<file path="src/rtl/alu_pkg.sv">
// Shared definitions for the ALU issue controller: default operand width,
// opcode encodings and the controller FSM state encoding.
package alu_pkg;

  localparam int unsigned WordSize = 32;

  localparam logic [4:0] OP_ADD = 5'd0;
  localparam logic [4:0] OP_SUB = 5'd1;
  localparam logic [4:0] OP_DIV = 5'd2;
  localparam logic [4:0] OP_AND = 5'd3;
  localparam logic [4:0] OP_OR  = 5'd4;
  localparam logic [4:0] OP_XOR = 5'd5;
  localparam logic [4:0] OP_MUL = 5'd6;

  typedef enum logic [2:0] {
    StIdle,
    StDrive,
    StExec,
    StCapture,
    StMul,
    StResp
  } state_e;

endpackage

</file>
<file path="src/rtl/alu_issue_ctrl_if.sv">
// Request / ALU / response signal bundle for alu_issue_ctrl.
//   master : requester + ALU side (drives requests, ALU results, rsp_ready)
//   slave  : the controller (drives req_ready, ALU operands/select, response)
interface alu_issue_ctrl_if
  import alu_pkg::*;
#(
  parameter int unsigned word_size = WordSize
) ();

  logic                 req_valid;
  logic                 req_ready;
  logic [4:0]           req_op;
  logic [word_size-1:0] req_a;
  logic [word_size-1:0] req_b;
  logic [word_size-1:0] alu_A;
  logic [word_size-1:0] alu_B;
  logic [4:0]           alu_sel;
  logic [word_size-1:0] alu_low;
  logic [word_size-1:0] alu_high;
  logic                 rsp_valid;
  logic                 rsp_ready;
  logic [word_size-1:0] rsp_low;
  logic [word_size-1:0] rsp_high;
  logic                 rsp_err;

  modport master (
    output req_valid, req_op, req_a, req_b, alu_low, alu_high, rsp_ready,
    input  req_ready, alu_A, alu_B, alu_sel, rsp_valid, rsp_low, rsp_high, rsp_err
  );

  modport slave (
    input  req_valid, req_op, req_a, req_b, alu_low, alu_high, rsp_ready,
    output req_ready, alu_A, alu_B, alu_sel, rsp_valid, rsp_low, rsp_high, rsp_err
  );

endinterface

</file>
<file path="src/rtl/shift_add_mul.sv">
// Unsigned word_size x word_size shift-add multiplier, one partial product per
// cycle. Only instantiated when ALU_ISSUE_MUL_EN is defined.
//   clk, clr_n  : clock, async active-low reset
//   start_i     : load operands (the first step is done on the load edge)
//   a_i, b_i    : multiplicand, multiplier
//   busy_o      : steps still outstanding
//   done_o      : one-cycle pulse, product_o is complete
//   product_o   : 2*word_size-bit product
module shift_add_mul
  import alu_pkg::*;
#(
  parameter int unsigned word_size = WordSize
) (
  input  logic                   clk,
  input  logic                   clr_n,
  input  logic                   start_i,
  input  logic [word_size-1:0]   a_i,
  input  logic [word_size-1:0]   b_i,
  output logic                   busy_o,
  output logic                   done_o,
  output logic [2*word_size-1:0] product_o
);

  localparam int unsigned CntW = $clog2(word_size + 1);

  logic [word_size-1:0]   mcand_q, mcand_d;
  logic [2*word_size-1:0] prod_q, prod_d;
  logic [CntW-1:0]        cnt_q, cnt_d;
  logic                   done_q, done_d;

  // Upper half accumulates, lower half holds the not-yet-consumed multiplier bits.
  function automatic logic [2*word_size-1:0] mul_step(input logic [2*word_size-1:0] p,
                                                      input logic [word_size-1:0]   m);
    logic [word_size:0] sum;
    sum = {1'b0, p[2*word_size-1:word_size]} + (p[0] ? {1'b0, m} : '0);
    return {sum, p[word_size-1:1]};
  endfunction

  always_comb begin
    mcand_d = mcand_q;
    prod_d  = prod_q;
    cnt_d   = cnt_q;
    done_d  = 1'b0;
    if (start_i) begin
      mcand_d = a_i;
      prod_d  = mul_step({{word_size{1'b0}}, b_i}, a_i);
      cnt_d   = CntW'(word_size - 1);
      done_d  = (word_size == 1);
    end else if (cnt_q != '0) begin
      prod_d = mul_step(prod_q, mcand_q);
      cnt_d  = cnt_q - CntW'(1);
      done_d = (cnt_q == CntW'(1));
    end
  end

  always_ff @(posedge clk or negedge clr_n) begin
    if (!clr_n) begin
      mcand_q <= '0;
      prod_q  <= '0;
      cnt_q   <= '0;
      done_q  <= 1'b0;
    end else begin
      mcand_q <= mcand_d;
      prod_q  <= prod_d;
      cnt_q   <= cnt_d;
      done_q  <= done_d;
    end
  end

  assign busy_o    = (cnt_q != '0);
  assign done_o    = done_q;
  assign product_o = prod_q;

endmodule

</file>
<file path="src/rtl/alu_issue_ctrl.sv">
// Issue controller for a registered external ALU. Accepts one operation at a
// time, drives the ALU for DRIVE..CAPTURE, captures its result and holds the
// response until handshaked. Illegal ops and divide-by-zero answer directly.
// Optional multiply path: define ALU_ISSUE_MUL_EN (op 6 via shift_add_mul),
// otherwise op 6 is illegal.
//   clk, clr_n : clock, async active-low reset
//   bus_io     : alu_issue_ctrl_if.slave (request, ALU drive/result, response)
module alu_issue_ctrl
  import alu_pkg::*;
#(
  parameter int unsigned word_size = WordSize
) (
  input logic             clk,
  input logic             clr_n,
  alu_issue_ctrl_if.slave bus_io
);

  state_e               state_q, state_d;
  logic [4:0]           op_q, op_d;
  logic [word_size-1:0] a_q, a_d, b_q, b_d;
  logic [word_size-1:0] rsp_low_q, rsp_low_d, rsp_high_q, rsp_high_d;
  logic                 rsp_err_q, rsp_err_d;

  logic                   accept, op_legal, div_zero;
  logic                   mul_busy, mul_done;
  logic [2*word_size-1:0] mul_product;

  assign accept   = bus_io.req_valid && bus_io.req_ready;
  assign div_zero = (bus_io.req_op == OP_DIV) && (bus_io.req_b == '0);

`ifdef ALU_ISSUE_MUL_EN
  assign op_legal = (bus_io.req_op <= OP_MUL);

  shift_add_mul #(
    .word_size(word_size)
  ) u_mul (
    .clk      (clk),
    .clr_n    (clr_n),
    .start_i  (accept && (bus_io.req_op == OP_MUL)),
    .a_i      (bus_io.req_a),
    .b_i      (bus_io.req_b),
    .busy_o   (mul_busy),
    .done_o   (mul_done),
    .product_o(mul_product)
  );
`else
  assign op_legal    = (bus_io.req_op <= OP_XOR);
  assign mul_busy    = 1'b0;
  assign mul_done    = 1'b0;
  assign mul_product = '0;
`endif

  // State register
  always_ff @(posedge clk or negedge clr_n) begin
    if (!clr_n) state_q <= StIdle;
    else        state_q <= state_d;
  end

  // Next-state logic
  always_comb begin
    state_d = state_q;
    case (state_q)
      StIdle: begin
        if (accept) begin
          if (!op_legal || div_zero)        state_d = StResp;
          else if (bus_io.req_op == OP_MUL) state_d = StMul;
          else                              state_d = StDrive;
        end
      end
      StDrive:   state_d = StExec;
      StExec:    state_d = StCapture;
      StCapture: state_d = StResp;
      StMul:     if (mul_done) state_d = StResp;
      StResp:    if (bus_io.rsp_ready) state_d = StIdle;
      default:   state_d = StIdle;
    endcase
  end

  // Operand latch and response datapath
  always_comb begin
    op_d       = op_q;
    a_d        = a_q;
    b_d        = b_q;
    rsp_low_d  = rsp_low_q;
    rsp_high_d = rsp_high_q;
    rsp_err_d  = rsp_err_q;
    if (accept) begin
      op_d       = bus_io.req_op;
      a_d        = bus_io.req_a;
      b_d        = bus_io.req_b;
      rsp_err_d  = !op_legal || div_zero;
      rsp_low_d  = div_zero ? '1 : '0;
      rsp_high_d = '0;
    end else if (state_q == StCapture) begin
      rsp_low_d  = bus_io.alu_low;
      rsp_high_d = bus_io.alu_high;
    end else if ((state_q == StMul) && mul_done) begin
      {rsp_high_d, rsp_low_d} = mul_product;
    end
  end

  always_ff @(posedge clk or negedge clr_n) begin
    if (!clr_n) begin
      op_q       <= '0;
      a_q        <= '0;
      b_q        <= '0;
      rsp_low_q  <= '0;
      rsp_high_q <= '0;
      rsp_err_q  <= 1'b0;
    end else begin
      op_q       <= op_d;
      a_q        <= a_d;
      b_q        <= b_d;
      rsp_low_q  <= rsp_low_d;
      rsp_high_q <= rsp_high_d;
      rsp_err_q  <= rsp_err_d;
    end
  end

  // Outputs. req_ready looks at clr_n directly so it stays low during reset.
  always_comb begin
    bus_io.req_ready = 1'b0;
    bus_io.rsp_valid = 1'b0;
    bus_io.alu_A     = '0;
    bus_io.alu_B     = '0;
    bus_io.alu_sel   = '0;
    case (state_q)
      StIdle: bus_io.req_ready = clr_n && !mul_busy;
      StDrive, StExec, StCapture: begin
        bus_io.alu_A   = a_q;
        bus_io.alu_B   = b_q;
        bus_io.alu_sel = op_q;
      end
      StResp:  bus_io.rsp_valid = 1'b1;
      default: ;
    endcase
  end

  assign bus_io.rsp_low  = rsp_low_q;
  assign bus_io.rsp_high = rsp_high_q;
  assign bus_io.rsp_err  = rsp_err_q;

endmodule

</file>
<file path="src/flat_wrapper.sv">
// flat-port wrapper written by rule: the top's interface ports become plain ports
module alu_issue_ctrl_flat import alu_pkg::*;
#(
  parameter int unsigned word_size = WordSize
)
  (clk, clr_n, bus_io_req_valid, bus_io_req_op, bus_io_req_a, bus_io_req_b, bus_io_alu_low, bus_io_alu_high, bus_io_rsp_ready, bus_io_req_ready, bus_io_alu_A, bus_io_alu_B, bus_io_alu_sel, bus_io_rsp_valid, bus_io_rsp_low, bus_io_rsp_high, bus_io_rsp_err);
  alu_issue_ctrl_if #(.word_size(word_size)) bus_io_i ();
  input logic clk;
  input logic clr_n;
  input wire logic [$bits(bus_io_i.req_valid)-1:0] bus_io_req_valid;
  input wire logic [$bits(bus_io_i.req_op)-1:0] bus_io_req_op;
  input wire logic [$bits(bus_io_i.req_a)-1:0] bus_io_req_a;
  input wire logic [$bits(bus_io_i.req_b)-1:0] bus_io_req_b;
  input wire logic [$bits(bus_io_i.alu_low)-1:0] bus_io_alu_low;
  input wire logic [$bits(bus_io_i.alu_high)-1:0] bus_io_alu_high;
  input wire logic [$bits(bus_io_i.rsp_ready)-1:0] bus_io_rsp_ready;
  output wire logic [$bits(bus_io_i.req_ready)-1:0] bus_io_req_ready;
  output wire logic [$bits(bus_io_i.alu_A)-1:0] bus_io_alu_A;
  output wire logic [$bits(bus_io_i.alu_B)-1:0] bus_io_alu_B;
  output wire logic [$bits(bus_io_i.alu_sel)-1:0] bus_io_alu_sel;
  output wire logic [$bits(bus_io_i.rsp_valid)-1:0] bus_io_rsp_valid;
  output wire logic [$bits(bus_io_i.rsp_low)-1:0] bus_io_rsp_low;
  output wire logic [$bits(bus_io_i.rsp_high)-1:0] bus_io_rsp_high;
  output wire logic [$bits(bus_io_i.rsp_err)-1:0] bus_io_rsp_err;
  assign bus_io_i.req_valid = bus_io_req_valid;
  assign bus_io_i.req_op = bus_io_req_op;
  assign bus_io_i.req_a = bus_io_req_a;
  assign bus_io_i.req_b = bus_io_req_b;
  assign bus_io_i.alu_low = bus_io_alu_low;
  assign bus_io_i.alu_high = bus_io_alu_high;
  assign bus_io_i.rsp_ready = bus_io_rsp_ready;
  assign bus_io_req_ready = bus_io_i.req_ready;
  assign bus_io_alu_A = bus_io_i.alu_A;
  assign bus_io_alu_B = bus_io_i.alu_B;
  assign bus_io_alu_sel = bus_io_i.alu_sel;
  assign bus_io_rsp_valid = bus_io_i.rsp_valid;
  assign bus_io_rsp_low = bus_io_i.rsp_low;
  assign bus_io_rsp_high = bus_io_i.rsp_high;
  assign bus_io_rsp_err = bus_io_i.rsp_err;
  alu_issue_ctrl #(.word_size(word_size)) u_core (.clk(clk), .clr_n(clr_n), .bus_io(bus_io_i));
endmodule
</file>
<file path="config.mk">
export PLATFORM = asap7
export DESIGN_NAME = alu_issue_ctrl_flat
export DESIGN_NICKNAME = d
export VERILOG_FILES = /design/src/rtl/alu_pkg.sv /design/src/rtl/alu_issue_ctrl_if.sv /design/src/rtl/shift_add_mul.sv /design/src/rtl/alu_issue_ctrl.sv /design/src/flat_wrapper.sv
export SDC_FILE = /design/constraint.sdc
export NUM_CORES = 1
export LEC_CHECK = 0
export BUFFER_PORTS_ARGS = -buffer_cell BUFx2_ASAP7_75t_R
export CAP_MARGIN = 25
export CORE_ASPECT_RATIO = 1.5
export CORE_MARGIN = 1.5
export CORE_UTILIZATION = 25
export CORNER = BC
export CTS_BUF_LIST = BUFx16f_ASAP7_75t_R
export CTS_CLUSTER_DIAMETER = 25
export DETAILED_ROUTE_END_ITERATION = 7
export PLACE_DENSITY_LB_ADDON = 0.1
export SYNTH_ARGS = -nofsm -noshare
export SYNTH_HDL_FRONTEND = slang
export SYNTH_SLANG_ARGS = --single-unit
</file>
<file path="constraint.sdc">
# times in ps, capacitances in fF
create_clock -name clk -period 245 [get_ports clk]
set_input_delay 36.75 -clock clk [delete_from_list [all_inputs] [get_ports clk]]
set_output_delay 36.75 -clock clk [all_outputs]
set_load 0.5 [all_outputs]
</file>
[Word level (Yosys, flattened, before mapping)]
Cells that the tools add are included.
Cells by class
  $add $sub $neg: 0
  multipliers: 0
  divide/modulo/power cells: 0
  order comparisons: 1
  equal/unequal tests: 9
  shift-type cells: 0
  mux-type cells: 15
  bitwise operators: 1
  reduce and logical (&&, ||, !) cells: 9
Operators by type and width (number)
  2-to-1 mux 32 bit: 7
  zero test 32 bit: 1
  one-hot mux 3 bit (6 select lines): 1
  2-to-1 mux 3 bit: 4
  equality test 3 x 2 -> 1 bit (second input constant): 2
  equality test 3 bit (second input constant): 2
  equality test 5 x 2 -> 1 bit (second input constant): 1
  equality test 5 x 3 -> 1 bit (second input constant): 1
  less-or-equal comparator 5 x 3 -> 1 bit (second input constant): 1
  2-to-1 mux 5 bit: 1
  equality test 3 x 1 -> 1 bit (second input constant): 1
  zero test 3 bit: 1
  AND reduction 3 bit: 1
  OR reduction 3 bit: 1
  logical AND 1 bit: 2
  2-to-1 mux 1 bit: 2
  != test 2 x 1 -> 1 bit (second input constant): 1
  != test 2 bit (second input constant): 1
  nonzero test 2 bit: 1
  zero test 1 bit: 1
  logical OR 1 bit: 1
  inverter 1 bit: 1
Storage, ports and cells
  register bits: 137
  bits in latches: 0
  RAM bits: 0
  memory bits (read-only): 0
  input bits: 137
  output and inout port bits: 136
  logic and storage cells: 42
  memories: 0

[Logic depth before layout (Yosys ltp)]
  depth after elaboration: 6
  depth in mapped cells: 7
  depth with buffers taken out: 5

[Worst setup path after synthesis]
OpenSTA, ideal clock, no wires.
  kind: register to output
  start point: register u_core.state_q[2]
  end point: output port bus_io_alu_B[23]
  arrival: 163.9 ps
  data required time: 208.2 ps
  slack: 44.3 ps
  stages on the path, launching flop included: 7
  buffers on the path: 3
  cells stage by stage: DFFASRHQNx1 INVx1 AO21x1 BUFx2 BUFx2 BUFx2 NOR2x1
Between the ends
  word-level cells in the longest chain between the ends: 3
  elaborated cells on any way between the ends: 5
  classes of those cells: 3 x eq/ne; 1 x mux; 1 x reduce/logical
Ends and longest elaborated chain
  start, declared: RTL line alu_issue_ctrl.sv:18  | state_e state_q, state_d;
  start signal, assigned: RTL line alu_issue_ctrl.sv:55  | if (!clr_n) state_q <= StIdle;
  start signal, assigned: RTL line alu_issue_ctrl.sv:56  | else state_q <= state_d;
  equality test 3 x 1 -> 1 bit or equality test 3 x 2 -> 1 bit (tied branches): RTL line alu_issue_ctrl.sv:127  | case (state_q)
  OR reduction 3 bit *: RTL line alu_issue_ctrl.sv:127
  2-to-1 mux 32 bit *: RTL line alu_issue_ctrl.sv:127
  end, declared: RTL line flat_wrapper.sv:19  | output wire logic [$bits(bus_io_i.alu_B)-1:0] bus_io_alu_B;
Every way passes the cells marked *; elsewhere a longest branch is shown, timed or not.

[Worst setup path in the final report]
  start point: register u_core.state_q[2]
  end point: output port bus_io_alu_A[28]
Between the ends
  word-level cells in the longest chain between the ends: 3
  elaborated cells on any way between the ends: 5
  classes of those cells: 3 x eq/ne; 1 x mux; 1 x reduce/logical
Ends and longest elaborated chain
  equality test 3 x 1 -> 1 bit or equality test 3 x 2 -> 1 bit (tied branches): RTL line alu_issue_ctrl.sv:127
  OR reduction 3 bit *: RTL line alu_issue_ctrl.sv:127
  2-to-1 mux 32 bit *: RTL line alu_issue_ctrl.sv:127
  end, declared: RTL line flat_wrapper.sv:18  | output wire logic [$bits(bus_io_i.alu_A)-1:0] bus_io_alu_A;
Marks and branches as above.

==> parameters.txt <==
Parameter                              Value

Status
  Outcome ... finished, final reports clean

Synth
  Syn Area/Cell ... 0.147 um2
  Register area share after synthesis ... 0.542
  Cell type with the largest total area after synthesis ... DFFASRHQNx1_ASAP7_75t_R
  Number of warnings issued by yosys ... 1
  Synth Register Bits ... 137
  Post-synthesis instance area ... 95.8 um2
  Area share of the largest cell type after synthesis ... 0.542
  Number of instances in the synthesized netlist ... 653
  Unique cell type count in the Yosys netlist ... 25
  Largest cells by area after synthesis ... DFFASRHQNx1_ASAP7_75t_R 54%, NOR2x1_ASAP7_75t_R 13%, AO21x1_ASAP7_75t_R 9.8%

Critical path
  Data required time at the worst endpoint ... 208 ps
  Type of the worst setup path ... reg2out
  Max FO, Critical Path ... 31
  Crit path capture type ... primary output
  Crit start category ... flop
  Worst endpoint data arrival time ... 196 ps

STA
  Setup TNS ... 0 ps
  Final hold slack ... about 3.5 ps
  Slew at the pin with the worst max-slew slack ... 166 ps
  Worst Slack Setup Final ... ~13 ps
  Setup repair after global routing missed its margin ... false
  Final setup viols ... 0
  Slew Viols, Final ... 0
  Final worst-path cycle share ... 0.949
  Period minus WS final ... 232 ps
  Maximum frequency from static timing analysis ... 4.30 GHz
  Final Hold Fails ... 0
  Worst setup skew after layout ... 4.14 ps
  Worst slew margin ... 0.481

Floorplanning
  Die width ... ~19 um
  Floorplan Core Area ... between 300 and 400 um2
  Effective utilization at floorplan ... 0.253
  Die ar. ... 512 um2
  Number of standard-cell rows in the floorplan ... 88
  I/O pin count ... 273
  Die outline height ... around 27 um

Placement
  Placed cell area ... roughly 120 um2
  Post-detail-place hpwl ... 2120 um
  Port Buffers ... around 270
  Final weighted congestion in routability-driven placement ... 0.526
  Setup slack after placement ... 32.3 ps

Routing
  Drt pass-1 iters ... 2
  Detail-routed net length per standard cell ... 2.23 um
  Wire length on M3 ... 1190 um
  Remaining design rule violation count ... 0
  Detailed-routing wirelength on M2 ... 1160 um
  DRT iter0 DRCs ... 152
  Routed vias ... 7489
  Routed via count divided by cell count ... 5.82
  M4 Routed Length ... 417 um
  Overall routed net length ... 2870 um
  Count of antenna-violating nets left after detailed routing ... 0

Global routing
  Wire length of the first global-routing pass ... 4260 um
  Vias in the first global route ... 6987
  Largest net degree at the start of global routing ... 100
  Global-route total usage across every layer ... 0.0671
  Aggregate global routing overflow ... 0

Layout
  Final Instance Area ... between 100 and 150 um2
  Post-route core utilization ... 0.357
  Commonest cells after routing, fill and taps aside ... 315 x BUFx2_ASAP7_75t_R, 138 x NOR2x1_ASAP7_75t_R, 137 x DFFASRHQNx1_ASAP7_75t_R, 137 x TIEHIx1_ASAP7_75t_R, 106 x AO21x1_ASAP7_75t_R
  Number of inserted diodes ... 0
  Layout Nets ... roughly 1200
  Share of layout cells above drive strength 1 ... 0.427
  Area Overhead vs Synth ... 41.0%
  Most common library cell in the layout ignoring fill and taps ... BUFx2_ASAP7_75t_R

Power
  Relative contribution of sequential cells to total power ... 0.355
  Power per cell area ... roughly 33000 nW/um2
  Switching power ... between 1500 and 2000 uW
  Comb power frac ... 0.408
  Clock group share of total power ... 0.237
  Net switching fraction of the power ... 0.333
  Cell internal pwr ... about 3000 uW
  Peak supply drop ... 9.42 mV
  Leakage power ... 0.0655 uW

Clock tree
  Reg clk slew, reported paths ... between 10 and 15 ps
  Maximum count of clock buffers along a single path ... 2
  Number of CTS-inserted buffers ... 17
  Clock root buffer master ... BUFx16f_ASAP7_75t_R
  Number of clock sinks ... 137
  Clock insertion delay at the later pin of the skew report ... 47 ps
  Clock tree from TritonCTS ... built
  H-tree levels ... 4

Min path
  Tightest Hold Check Type ... in2reg

Job
  Maxcap violations ... 0
## area by class of cell
cell class | count | area (um2)
Fill cell | 1962 | 243
Tie cell | 137 | 5.99
Inverter | 70 | 3.08
Clock buffer | 17 | 5.45
Tap cell | 176 | 5.13
Timing Repair Buffer | 337 | 25.9
Multi-Input combinational cell | 397 | 36.6
Sequential cell | 137 | 51.9
Clock inverter | 15 | 1.06
## stage by stage
stage               total power, uW  instances
finish                         4530       1286
global route                   4720       1286
CTS                            4570       1283
detailed placement             3450       1207
global placement               3450       1207
floorplan                      2860        789
## per-layer routing
| metal | GRT usage | part of all wire | up-vias |
|---|---|---|---|
| M2 | 0.149 | 0.40 | 4079 |
| M4 | 0.0514 | 0.15 | 103 |
| M1 | - | - | 2837 |
| M3 | 0.113 | 0.41 | 470 |
| M7 | 0 | 0 | - |
| M5 | 0.0211 | 0.036 | 0 |
| M6 | 0 | 0 | 0 |
## timing repair
action | 4_1_cts | 5_1_grt
setup endpoints to repair | 24 | 59
gates resized for setup | 5 | 2
cloned | 0 | 0
pin swaps | 0 | 1
hold buffers | 44 | 0
hold endpoints to repair | 44 | 0
setup buffers | 0 | 3
## state kept, by name, summed over array words and instances (netlist names)
signal,flops
u_core.a_q,32
u_core.b_q,32
u_core.bus_io.rsp_err,1
u_core.bus_io.rsp_high,32
u_core.bus_io.rsp_low,32
u_core.op_q,5
u_core.state_q,3
## final timing paths
path,end,slack (ps),start,cells after the start
min in group asynchronous,u_core.bus_io.rsp_low[21],6,clr_n,2
hold / removal,u_core.b_q[28],4,bus_io_req_b[28],2
max in group asynchronous,u_core.op_q[0],99,clr_n,3
hold reg to reg,u_core.a_q[2],55,u_core.a_q[2],2
setup / recovery,bus_io_alu_A[28],13,u_core.state_q[2],5
setup reg to reg,u_core.bus_io.rsp_high[26],20,u_core.state_q[0],4
## synth_stat cells, drive strengths merged
cell	instances
OR3	2
DFFASRHQN	137
XOR2	1
OR2	2
OR5	3
AO21	137
OR4	8
OA21	1
AND4	1
TIEHI	1
NAND2	33
AND2	35
BUF	48
NOR2	139
AND3	2
INV	70
OA211	33
## power groups by stage
stage	Sequential [uW]	Clock (uW)	Combinational, uW
2_1_floorplan	1590	0	1260
3_3_place_gp	1620	0	1830
3_5_place_dp	1620	0	1830
4_1_cts	1610	1100	1860
5_1_grt	1630	1120	1970
6_report	1600	1070	1850
## critical path, stage by stage, from the launching register on
cell and delay [ps]:
DFFASRHQNx1_ASAP7_75t_R 48, INVx2_ASAP7_75t_R 10, AO21x2_ASAP7_75t_R 25, BUFx12f_ASAP7_75t_R 19, NOR2x1_ASAP7_75t_R 13, BUFx2_ASAP7_75t_R 15
## logic make-up after synthesis
family,Yosys count,synth area share
simple gates,225,0.209
compound gates,171,0.171
flops,137,0.542
buf+inv,118,0.0758
xor+xnor,1,0.00167
other cells,1,0.000456
(Power assumes the default switching activity.)
